File: src/rtl/display_scan_mux.sv
// -----------------------------------------------------------------------------
// display_scan_mux
//   Self-scanning digit multiplexer for a multiplexed 7-segment display.
//   Rotates an active-low one-hot digit select across NUM_DIGITS positions and
//   drives the BCD code of the digit shown in the current slot. The displayed
//   bank and window are switched only at frame boundaries. The edited digit
//   pair can be blinked.
//
//   Optional feature (compile-time macro LEADING_ZERO_BLANK_EN):
//     defined   -> the top slot is blanked when its digit is 0 (" 9:30").
//     undefined -> digits are only blanked by blinking.
//
// Ports
//   clk       : system clock
//   rst_n     : asynchronous active-low reset
//   time_bus  : packed BCD banks; bank b digit d at [(b*DIGITS_PER_BANK+d)*4 +: 4]
//   bank_sel  : bank to display (out-of-range values show bank 0)
//   show_in   : 0 = upper window (hour:min), 1 = window from digit 0 (min:sec)
//   edit_en   : blink enable
//   edit_pair : digit pair to blink (pair p = digits 2p, 2p+1)
//   sel       : active-low one-hot digit enable, all ones = dark
//   hex_out   : BCD code for the enabled digit, 4'hF when blanked
// -----------------------------------------------------------------------------
module display_scan_mux #(
  parameter int NUM_DIGITS      = 4,
  parameter int DIGITS_PER_BANK = 6,
  parameter int NUM_BANKS       = 2,
  parameter int SCAN_DIV        = 100000,
  parameter int BLINK_DIV       = 256,
  localparam int BW = (NUM_BANKS > 1) ? $clog2(NUM_BANKS) : 1,
  localparam int PW = (DIGITS_PER_BANK / 2 > 1) ? $clog2(DIGITS_PER_BANK / 2) : 1
) (
  input  logic                                   clk,
  input  logic                                   rst_n,
  input  logic [NUM_BANKS*DIGITS_PER_BANK*4-1:0] time_bus,
  input  logic [BW-1:0]                          bank_sel,
  input  logic                                   show_in,
  input  logic                                   edit_en,
  input  logic [PW-1:0]                          edit_pair,
  output logic [NUM_DIGITS-1:0]                  sel,
  output logic [3:0]                             hex_out
);

  localparam int IW      = $clog2(NUM_DIGITS);
  localparam int DW      = $clog2(DIGITS_PER_BANK);
  localparam int SW      = $clog2(SCAN_DIV);
  localparam int CW      = (BLINK_DIV > 1) ? $clog2(BLINK_DIV) : 1;
  localparam int BASE_HI = DIGITS_PER_BANK - NUM_DIGITS;

  logic [SW-1:0]         r_presc;
  logic [IW-1:0]         r_idx;
  logic [CW-1:0]         r_blink_cnt;
  logic                  r_blink_phase;
  logic [BW-1:0]         r_bank;
  logic                  r_show;
  logic [NUM_DIGITS-1:0] r_sel;
  logic [3:0]            r_hex;

  logic                  w_tick;
  logic                  w_wrap;
  logic                  w_blink_wrap;
  logic                  w_phase_nxt;
  logic [IW-1:0]         w_idx_nxt;
  logic [CW-1:0]         w_blink_cnt_nxt;
  logic [BW-1:0]         w_bank_use;
  logic                  w_show_use;
  logic [DW-1:0]         w_dig;
  logic [3:0]            w_fetch;
  logic                  w_blank;
  logic [NUM_DIGITS-1:0] w_sel_nxt;
  logic [3:0]            w_hex_nxt;

  // Unpack the bus into a bank/digit array so the fetch is a plain 2-D index.
  logic [3:0] w_digit [NUM_BANKS][DIGITS_PER_BANK];

  for (genvar b = 0; b < NUM_BANKS; b++) begin : g_bank
    for (genvar d = 0; d < DIGITS_PER_BANK; d++) begin : g_dig
      assign w_digit[b][d] = time_bus[(b*DIGITS_PER_BANK+d)*4 +: 4];
    end
  end

  // Everything below describes the slot that starts at the next tick; it is
  // only consumed by the register stage when w_tick is high.
  always_comb begin
    // NOTE: every signal gets a default first so no path leaves one unassigned,
    // which would otherwise infer a latch.
    w_tick          = (r_presc == SW'(SCAN_DIV - 1));
    w_wrap          = (r_idx == IW'(NUM_DIGITS - 1));
    w_idx_nxt       = w_wrap ? '0 : r_idx + 1'b1;
    w_blink_wrap    = (r_blink_cnt == CW'(BLINK_DIV - 1));
    w_blink_cnt_nxt = w_blink_wrap ? '0 : r_blink_cnt + 1'b1;
    w_phase_nxt     = r_blink_phase ^ w_blink_wrap;
    w_bank_use      = r_bank;
    w_show_use      = r_show;

    // At a frame boundary the new idx=0 slot already uses the freshly
    // sampled bank/window, so they bypass the latches here.
    if (w_wrap) begin
      w_bank_use = (32'(bank_sel) < NUM_BANKS) ? bank_sel : '0;
      w_show_use = show_in;
    end

    w_dig   = (w_show_use ? '0 : DW'(BASE_HI)) + DW'(w_idx_nxt);
    w_fetch = w_digit[w_bank_use][w_dig];

    // Pair membership: digit d belongs to pair d/2. Pairs outside the window
    // never match any visible digit, so they blank nothing.
    w_blank = edit_en && w_phase_nxt && ((32'(w_dig) >> 1) == 32'(edit_pair));
`ifdef LEADING_ZERO_BLANK_EN
    if ((w_idx_nxt == IW'(NUM_DIGITS - 1)) && (w_fetch == 4'h0)) begin
      w_blank = 1'b1;
    end
`endif

    w_sel_nxt = w_blank ? '1 : ~({{(NUM_DIGITS-1){1'b0}}, 1'b1} << w_idx_nxt);
    w_hex_nxt = w_blank ? 4'hF : w_fetch;
  end

  always_ff @(posedge clk or negedge rst_n) begin
    if (!rst_n) begin
      r_presc       <= '0;
      r_idx         <= '0;
      r_blink_cnt   <= '0;
      r_blink_phase <= 1'b0;
      r_bank        <= '0;
      r_show        <= 1'b0;
      r_sel         <= '1;
      r_hex         <= 4'h0;
    end else begin
      // NOTE: non-blocking assignments so every register samples the values
      // from before this edge, regardless of statement order.
      r_presc <= w_tick ? '0 : r_presc + 1'b1;
      if (w_tick) begin
        r_idx         <= w_idx_nxt;
        r_blink_cnt   <= w_blink_cnt_nxt;
        r_blink_phase <= w_phase_nxt;
        r_bank        <= w_bank_use;
        r_show        <= w_show_use;
        // sel and hex_out load on the same edge so the decoder never sees a
        // mixed select/code combination.
        r_sel         <= w_sel_nxt;
        r_hex         <= w_hex_nxt;
      end
    end
  end

  assign sel     = r_sel;
  assign hex_out = r_hex;

endmodule
File: config.mk
export PLATFORM = ihp-sg13g2
export DESIGN_NAME = display_scan_mux
export DESIGN_NICKNAME = d
export VERILOG_FILES = /design/src/rtl/display_scan_mux.sv
export SDC_FILE = /design/constraint.sdc
export NUM_CORES = 1
export LEC_CHECK = 0
export BUFFER_PORTS_ARGS = -buffer_cell sg13g2_buf_2
export CAP_MARGIN = 20
export CORE_MARGIN = 20
export CORE_UTILIZATION = 35
export CTS_BUF_LIST = sg13g2_buf_16
export DETAILED_ROUTE_END_ITERATION = 16
export PLACE_DENSITY = 0.68
export REMOVE_ABC_BUFFERS = 1
export SYNTH_ARGS = -nofsm -noshare
export SYNTH_HDL_FRONTEND = slang
export SYNTH_SLANG_ARGS = --single-unit
File: constraint.sdc
create_clock -name clk -period 1.28 [get_ports clk]
set_input_delay 0.128 -clock clk [delete_from_list [all_inputs] [get_ports clk]]
set_output_delay 0.128 -clock clk [all_outputs]
set_load 0.05 [all_outputs]
; ---- Word-level counts from Yosys, hierarchy flattened
; Index checks and enable logic that the tools add are counted.
[word_totals]
regBits = 38
word_cells = 39
input_bits = 55
out_inout_bits = 8
[op_classes]
eq_ne = 4
n_addsub = 4
n_shift = 1
reduce_logical = 2
bitwise_logic = 4
n_mux = 14
magnitude_cmp = 2
[op_table]
columns = cell, n
row1 = 24-bit 2-to-1 mux, 3
row2 = 17-bit by 1-bit adder with 17-bit output (second input constant), 1
row3 = 17-bit == test (second input constant), 1
row4 = 17-bit 2-to-1 mux, 1
row5 = 4-bit 2-to-1 mux, 4
row6 = 4-bit binary-select mux with 3-bit select, 1
row7 = 8-bit by 1-bit adder with 8-bit output (second input constant), 1
row8 = 8-bit == test (second input constant), 1
row9 = 8-bit 2-to-1 mux, 1
row10 = 4-bit greater-or-equal comparator (second input constant), 1
row11 = 2-bit 2-to-1 mux, 2
row12 = 3-bit inverter with 4-bit output, 1
row13 = 4-bit inverter, 1
row14 = 1-bit by 2-bit left shift with 4-bit output (first input constant), 1
row15 = 2-bit by 2-bit adder with 3-bit output, 1
row16 = 2-bit by 1-bit adder with 2-bit output (second input constant), 1
row17 = 2-bit == test, 1
row18 = 2-bit == test (second input constant), 1
row19 = 2-bit greater-or-equal comparator (second input constant), 1
row20 = 1-bit logical AND, 2
row21 = 1-bit 2-to-1 mux, 2
row22 = 1-bit inverter with 2-bit output, 1
row23 = 1-bit XOR, 1

; ---- Longest topological paths before layout
; Gate-level depths: netlist of the first run.
[logic_depth]
depth_word = 10
ltp_mapped = 8
ltp_nobuf = 6

; ---- Worst setup path before layout of the first run
; OpenSTA, ideal clock, no wires.
[synth_timing]
kind = flip-flop to flip-flop
from = reg r_presc[1]
to = reg r_blink_cnt[7]
path_slack_ps = -130
stages_incl_launch_ff = 8
setup_time_ps = 122
t_arrival_ps = 1288
cell_sequence = dfrbpq_1 -> nand4_1 -> or2_1 -> nor4_2 -> and3_1 -> buf_2 -> nand4_1 -> xnor2_1
[synth_via]
elab_chain_cells = 1
[synth_lines]
columns = item, line
row1 = from (decl), 50  ; logic [SW-1:0] r_presc;
row2 = from (signal assigned), 132  ; r_presc <= w_tick ? '0 : r_presc + 1'b1;
row3 = 17-bit == test, 87  ; w_tick = (r_presc == SW'(SCAN_DIV - 1));
row4 = to (signal assigned), 135  ; r_blink_cnt <= w_blink_cnt_nxt;
row5 = to (decl), 52  ; logic [CW-1:0] r_blink_cnt;
; Every way passes these cells.
; A chain may end at the register's enable or synchronous reset.

; ---- Worst setup path in the final report of the first run
[layout_timing]
from = reg r_idx[1]
to = reg r_hex[3], in the netlist hex_out[3]
[layout_via]
elab_chain_cells = 10
[layout_lines]
columns = item, line
row1 = from (decl), 51  ; logic [IW-1:0] r_idx;
row2 = from (signal assigned), 134  ; r_idx <= w_idx_nxt;
row3 = "parallel branches: the longest is 9 deep, another holds 2-bit by 2-bit adder with 3-bit output", n/a
row4 = 4-bit 2-to-1 mux (*), 116  ; w_hex_nxt = w_blank ? 4'hF : w_fetch;
row5 = to (signal assigned), 142  ; r_hex <= w_hex_nxt;
row6 = to (decl), 57  ; logic [3:0] r_hex;
; Every way passes the cells marked *. The select of a mux whose other input is x is not followed.

==> summary.md, run 1 <==
| Metric | Value |
|---|---|
| Yosys Warn Count | `1` |
| DR iter-0 viols | `79` |
| Hold EP | `r_show` |
| Top cell family by delay on the critical path | `multiplexers` |
| Clock root buffer | `buf_16` |
| Number of global-route vias before repair | `between 2000 and 2500` |
| Total die area | `roughly 22000 sq um` |
| Max-slew violation count | `0` |
| Library cells used by synthesis | `24` |
| Gr usage total | `under 10%` |
| Detailed-route wire length | `about 8.4 mm` |
| Max Clock Skew | `between 5 and 6 ps` |
| Syn avg cell area | `around 17 sq um` |
| Final ANT Viol Nets | `0` |
| Post-Synthesis Cells | `around 240` |
| Site Rows | `27` |
| CP Class | `register to register` |
| Max stage delay on crit path | `230 ps` |
| Register area share after synthesis | `46.01%` |
| Tmin final | `about 1200 ps` |
| DRC | `0` |
| WHS | `201.2 ps` |
| Die Span Y | `147.5 um` |
| CTS clk-pin slew, worst paths | `around 20 ps` |
| Share of layout cells above drive strength 1 | `~25%` |
| Synth area leaders | `dfrbpq_1 (46%), mux2_1 (12%), xnor2_1 (6.5%), xor2_1 (3.9%), nand2_1 (2.7%)` |
| Placed inst area | `about 4800 sq um` |
| Tap cells | `0` |
| Worst Setup Start Kind | `register` |
| CP required | `1310 ps` |
| TritonCTS buffer count | `9` |
| H-tree Lvls | `3` |
| CP endpoint kind | `register` |
| Overflow after GRT | `0` |
| Max Root-Sink Buffers | `2` |
| Yosys reg bits | `38` |
| Ys flop type | `dfrbpq_1` |
| Critical path's slowest cell | `a221oi_1` |
| Critical Path Source | `r_idx[1]` |
| Hold path cells | `2` |
| Fin. Hold Viols | `0` |
| CP max FO | `7` |
| Max-fanout violation count | `0` |
| Syn Std Cell Area | `between 4000 and 5000 sq um` |
| R2R Setup Slk | `around 57 ps` |
| Initial antenna violation count | `0` |
| Clock latency on the worst-skew pair | `around 160 ps` |
| Setup violations, final | `0` |
| Vias | `roughly 1900` |
| Status | `complete, no violations` |
| Sink Count | `38` |
| Leading area contributor after synthesis | `dfrbpq_1` |
| IO buf count | `62` |
| Period utilization | `between 90% and 100%` |
| PwrDens | `between 500 and 600 nW/um^2` |
| Finished layout cell area | `5398 sq um` |
| Drt wl/cell | `23.97 um` |
| GPL Wtd Cong | `0.4835` |
| I/O pin total | `63` |
| Total Neg Setup Slack | `0 ps` |
| Core Region | `approximately 11000 sq um` |
| Min-delay src | `show_in` |
| Fin nets | `slightly above 400` |
| Most numerous cell in the Yosys netlist | `dfrbpq_1` |
| Via density | `between 5 and 6` |
| TritonCTS clock tree | `built` |
| Reg2Reg Depth | `6` |
| Hold buffer count at CTS | `0` |
| Worst path bufs/invs | `1` |
| R2R Path Start | `r_idx[1]` |
| Max_cap viols | `0` |
| Worst path cell trace | `and2_2, mux2_2, buf_8, mux2_1, a221oi_1, a22oi_1` |
| First-pass GRT wire length | `about 13 mm` |
| Worst Path Arrival | `~1300 ps` |
| Initial Util | `roughly 37%` |
| Worst min path class | `input pin to register` |
| RSZ-0062 raised after global routing | `yes` |
| P_leak | `380.3 nW` |
| First-pass iteration count of the detailed router | `4` |
| Share of the synthesized area in the top cell type | `between 40% and 50%` |
| Area growth syn-to-layout | `33.41%` |
| Slew headroom | `about nine tenths` |
| VDD IR max | `4.992 mV` |
| Top cells by count, synth | `dfrbpq_1 (38), mux2_1 (27), xnor2_1 (18)` |
| Fmax | `a little over 0.8 GHz` |
| Worst-Margin Slew | `between 200 and 250 ps` |
| Die X | `around 150 um` |
| Antenna diodes | `0` |
| R2R Path End | `hex_out[3]` |
| Pin count of the biggest net entering global routing | `9` |
| HPWL after DPL | `between 6 and 7 mm` |
worst max path at each step:
stage	to	cells past startpoint
3_3_place_gp	hex_out[3]	6
6_report	hex_out[3]	6
3_5_place_dp	hex_out[3]	6
5_1_grt	hex_out[0]	7
4_1_cts	sel[1]	7
2_1_floorplan	r_blink_cnt[7]	6
repair_timing:
action / in CTS / in global routing
pin swaps: 1 / 9
setup buffers: 0 / 12
gates resized for setup: 4 / 9
endpoints found under the setup margin: 2 / 14
area by class of cell:
class                   instances  area (sq um)
clock buffers                   9         408.2
clock inverters                 2         10.89
fillers                       639          5527
inverters                      15         81.65
multi-input cells             172          2038
flip-flops and latches         38          1865
repair buffers                114         994.3
routing by layer:
metal | wire [um] | GRT usage [%]
Metal2 | 5072 | 14.75
Metal3 | 3216 | 7.759
Metal4 | 102 | 0
Metal5 | 0 | 0
cell usage in the layout, fill, tap and decap left out, types with 5 or more instances in the layout:
cell and instances:
buf_2 66, inv_1 17, or2_1 8, nand2b_1 8, a22oi_1 6, and3_1 5, nand3_1 8, o21ai_1 11
nand2_1 15, mux2_1 25, buf_1 44, dfrbpq_1 36, nor3_1 6, and2_1 6, xor2_1 11, nor2_1 10
a21oi_1 9, buf_16 9, xnor2_1 18
through the flow:
| stage | instances | worst slack, ps | power [mW] | util [%] |
|---|---|---|---|---|
| 4_1_cts | 338 | 2.937 | 3.141 | 48.23 |
| 3_5_place_dp | 327 | -47.89 | 1.717 | 44.28 |
| 3_3_place_gp | 327 | 5.602 | 1.715 | 44.28 |
| 5_1_grt | 350 | -33.69 | 3.194 | 49.41 |
| 2_1_floorplan | 225 | -364.6 | 1.635 | - |
| 6_report | 350 | 56.73 | 3.119 | 49.41 |
where the power goes:
part	internal [mW]	switching (mW)
Sequential	1.58	0.00118
Clock	1.02	0.386
Combinational	0.0749	0.0521
Total	2.68	0.440
cells by family (layout without fill, tap and decap cells):
family	count (synthesis)	after routing	synth area share, %
compound gates	30	30	7.528
xor+xnor	29	29	10.40
buf+inv	26	140	4.036
flops	38	38	46.01
mux	27	27	12.11
simple gates	86	86	19.91
sequential cells by signal, indices dropped and copies added, names as in the netlist:
register,cells
r_blink_phase,1
r_bank,1
r_blink_cnt,8
r_presc,17
r_idx,2
hex_out,4
sel,4
r_show,1
Note: power is estimated with default switching activity, not from simulation.
==> run 2, diff against run 1 <==
--- a/config.mk
+++ b/config.mk
@@ -5,6 +5,7 @@
 export SDC_FILE = /design/constraint.sdc
 export NUM_CORES = 1
 export LEC_CHECK = 0
+export ABC_AREA = 1
 export BUFFER_PORTS_ARGS = -buffer_cell sg13g2_buf_2
 export CAP_MARGIN = 20
 export CORE_MARGIN = 20
==> summary.md, run 2 <==
| Metric | Value |
|---|---|
| Clock latency on the worst-skew pair | `160 ps (about the same)` |
| Top cells by count, synth | `inv_1 (47), dfrbpq_1 (38), nand2_1 (29) (was dfrbpq_1 (38), mux2_1 (27), xnor2_1 (18))` |
| Drt wl/cell | `22.12 um (was 23.97 um)` |
| Max-fanout violation count | `0 (unchanged)` |
| Clock root buffer | `buf_16 (unchanged)` |
| Worst-Margin Slew | `235.3 ps (was 226.2 ps)` |
| P_leak | `367.8 nW (was 380.3 nW)` |
| Initial Util | `36.92% (was 37.04%)` |
| Syn avg cell area | `13.91 sq um (was 17.14 sq um)` |
| Post-Synthesis Cells | `290 (was 236)` |
| Critical path's slowest cell | `dfrbpq_2 (was a221oi_1)` |
| Worst path cell trace | `nand2_2, o21ai_1, buf_4, buf_2, nand2b_1, nand3_1, a21oi_1, nand2b_1, nor3_1, a22oi_1 (was and2_2, mux2_2, buf_8, mux2_1, a221oi_1, a22oi_1)` |
| Sink Count | `38 (unchanged)` |
| Area growth syn-to-layout | `38.96% (was 33.41%)` |
| Share of the synthesized area in the top cell type | `46.16% (was 46.01%)` |
| Syn Std Cell Area | `4033 sq um (was 4046 sq um)` |
| Die X | `147.4 um (was 147.5 um)` |
| Internal Power | `2.659 mW (was 2.679 mW)` |
| CP max FO | `7 (unchanged)` |
| Sw frac | `14.21% (was 14.10%)` |
| Antenna diodes | `0 (unchanged)` |
| Via density | `5.554 (was 5.534)` |
| NetSw | `0.4406 mW (was 0.4397 mW)` |
| Commonest non-fill, non-tap cell in the layout | `buf_2 (unchanged)` |
| CP endpoint kind | `register (unchanged)` |
| Most numerous cell in the Yosys netlist | `inv_1 (was dfrbpq_1)` |
| TritonCTS clock tree | `built (unchanged)` |
| Hold buffer count at CTS | `0 (unchanged)` |
| Clock power frac | `45.3% (was 45.2%)` |
| Ys flop type | `dfrbpq_1 (unchanged)` |
| Vias | `2305 (was 1937)` |
| I/O pin total | `63 (unchanged)` |
| Synth area leaders | `dfrbpq_1 (46%), inv_1 (6.3%), o21ai_1 (6.3%), nand2_1 (5.2%), a21oi_1 (5.2%) (was dfrbpq_1 (46%), mux2_1 (12%), xnor2_1 (6.5%), xor2_1 (3.9%), nand2_1 (2.7%))` |
| Post-Layout Cell Count | `415 (was 350)` |
| Core Region | `10920 sq um (unchanged)` |
| Violated checks | `negative setup slack` |
| Status | `finished with violations (was complete, no violations)` |
| Detailed-route wire length | `9.181 mm (was 8.390 mm)` |
| Regs by FF count | `r_presc x17, r_blink_cnt x8 (unchanged)` |
| Comb power frac | `4.1% (about the same)` |
| HPWL after DPL | `7.285 mm (was 6.650 mm)` |
| PwrDens | `553.0 nW/um^2 (was 577.8 nW/um^2)` |
| Site Rows | `27 (unchanged)` |
| Max Clock Skew | `1.805 ps (was 5.051 ps)` |
| Pin count of the biggest net entering global routing | `9 (unchanged)` |
| CP required | `1310 ps (about the same)` |
| Register area share after synthesis | `46.16% (was 46.01%)` |
| Final worst setup slack | `-2.638 ps (was 56.73 ps)` |
| Library cells used by synthesis | `25 (was 24)` |
| Top cell family by delay on the critical path | `simple AND/OR/NAND/NOR gates (was multiplexers)` |
| RSZ-0062 raised after global routing | `yes (unchanged)` |
| VDD IR max | `20.70 mV (was 4.992 mV)` |
| Max reg flops | `17 (unchanged)` |
| Max_cap viols | `0 (unchanged)` |
| Initial antenna violation count | `0 (unchanged)` |
| Setup violations, final | `2 (was 0)` |
| Yosys Warn Count | `1 (unchanged)` |
| Leading area contributor after synthesis | `dfrbpq_1 (unchanged)` |
| CP Class | `register to register (unchanged)` |
| DR iter-0 viols | `102 (was 79)` |
| Fin nets | `470 (was 405)` |
| Worst path bufs/invs | `2 (was 1)` |
| Total die area | `21710 sq um (was 21760 sq um)` |
| Placed Cells incl. Taps | `389 (was 327)` |
| Max stage delay on crit path | `200 ps (was 230 ps)` |
| Die Span Y | `147.4 um (was 147.5 um)` |
| Top reg by flops | `r_presc (unchanged)` |
| Max-slew violation count | `0 (unchanged)` |
| CTS clk-pin slew, worst paths | `20 ps (about the same)` |
| Yosys reg bits | `38 (unchanged)` |
| Share of layout cells above drive strength 1 | `29.40% (was 25.14%)` |
| WHS | `205.9 ps (was 201.2 ps)` |
| Fmax | `0.7796 GHz (was 0.8175 GHz)` |
| Final ANT Viol Nets | `0 (unchanged)` |
| First-pass GRT wire length | `13.76 mm (was 12.85 mm)` |
| DRC | `0 (unchanged)` |
| Max Root-Sink Buffers | `2 (unchanged)` |
| Worst Setup Start Kind | `register (unchanged)` |
| Worst Path Arrival | `1310 ps (was 1250 ps)` |
| H-tree Lvls | `3 (unchanged)` |
| Flop pwr share | `50.6% (was 50.7%)` |
| TritonCTS buffer count | `9 (unchanged)` |
| GPL Wtd Cong | `0.4655 (was 0.4835)` |
| Slew headroom | `90.62% (was 90.98%)` |
| Gr usage total | `5.747% (was 5.408%)` |
| Tap cells | `0 (unchanged)` |
| Worst min path class | `input pin to asynchronous set/reset pin (was input pin to register)` |
| Tmin final | `1283 ps (was 1223 ps)` |
| Number of global-route vias before repair | `2196 (was 2030)` |
| Overflow after GRT | `0 (unchanged)` |
| Most frequent cells in the layout | `buf_2 (70), inv_1 (46), buf_1 (45) (was buf_2 (66), buf_1 (44), dfrbpq_1 (36))` |
| Worst path most repeated cell | `nand2b_1` |
| First-pass iteration count of the detailed router | `4 (unchanged)` |
| Fin. Hold Viols | `0 (unchanged)` |
| IO buf count | `62 (unchanged)` |
| Period utilization | `100.2% (was 95.57%)` |
run 2: path summary, 6_finish.rpt:
path                                start             end  slack [ps]  cells after the start
setup / recovery                 r_idx[1]      hex_out[3]          -3                     10
hold / removal                      rst_n      r_presc[0]         210                      1
setup reg to reg                 r_idx[1]      hex_out[3]          -3                     10
hold reg to reg            r_blink_cnt[1]  r_blink_cnt[1]         280                      1
max in group asynchronous           rst_n  r_blink_cnt[3]         480                      4
min in group clk                  show_in          r_show         250                      3
run 2: metal layers:
layer / global-route usage [%] / wire [um] / vias up
Metal5: 0 / 0 / -
Metal4: 0 / 267 / 0
Metal3: 7.410 / 3256 / 52
Metal2: 16.78 / 5658 / 1019
Metal1: - / - / 1234
run 2: cell type report:
cell class                      instances  area [sq um]
Clock inverter                          2         10.89
Fill cell                             645          5320
Timing Repair Buffer                  123          1123
Clock buffer                            9         408.2
Multi-Input combinational cell        195          1923
Sequential cell                        38          1871
Inverter                               48         268.5
run 2: power groups by stage:
| stage | clock, mW | sequential (mW) | combinational, mW |
|---|---|---|---|
| 2_1_floorplan | 0 | 1.59 | 0.0301 |
| 3_3_place_gp | 0 | 1.58 | 0.121 |
| 3_5_place_dp | 0 | 1.58 | 0.124 |
| 4_1_cts | 1.42 | 1.57 | 0.125 |
| 5_1_grt | 1.47 | 1.57 | 0.138 |
| 6_report | 1.40 | 1.57 | 0.127 |
run 2: repair_timing:
action | in CTS | in global routing
endpoints found under the setup margin | 6 | 23
setup buffers | 0 | 17
pin swaps | 0 | 11
gates resized for setup | 6 | 35
run 2: through the flow:
stage	setup slack (ps)	setup TNS (ps)	power (mW)	area (sq um)	utilization, %
floorplan	-1025	-5599	1.618	3959	-
global placement	-2.277	-2.277	1.698	4872	44.59
detailed placement	-34.06	-76.47	1.701	4886	44.73
CTS	-3.546	-3.546	3.112	5323	48.73
global route	-115.5	-934.5	3.172	5605	51.30
finish	-2.638	-4.417	3.100	5605	51.30
run 2: logic make-up (layout without fill, tap and decap cells):
| kind of cell | Yosys count | count (layout) | synth area share [%] |
|---|---|---|---|
| xor+xnor | 15 | 15 | 5.398 |
| buf+inv | 57 | 182 | 8.367 |
| flops | 38 | 38 | 46.16 |
| simple gates | 123 | 123 | 26.77 |
| compound gates | 57 | 57 | 13.31 |
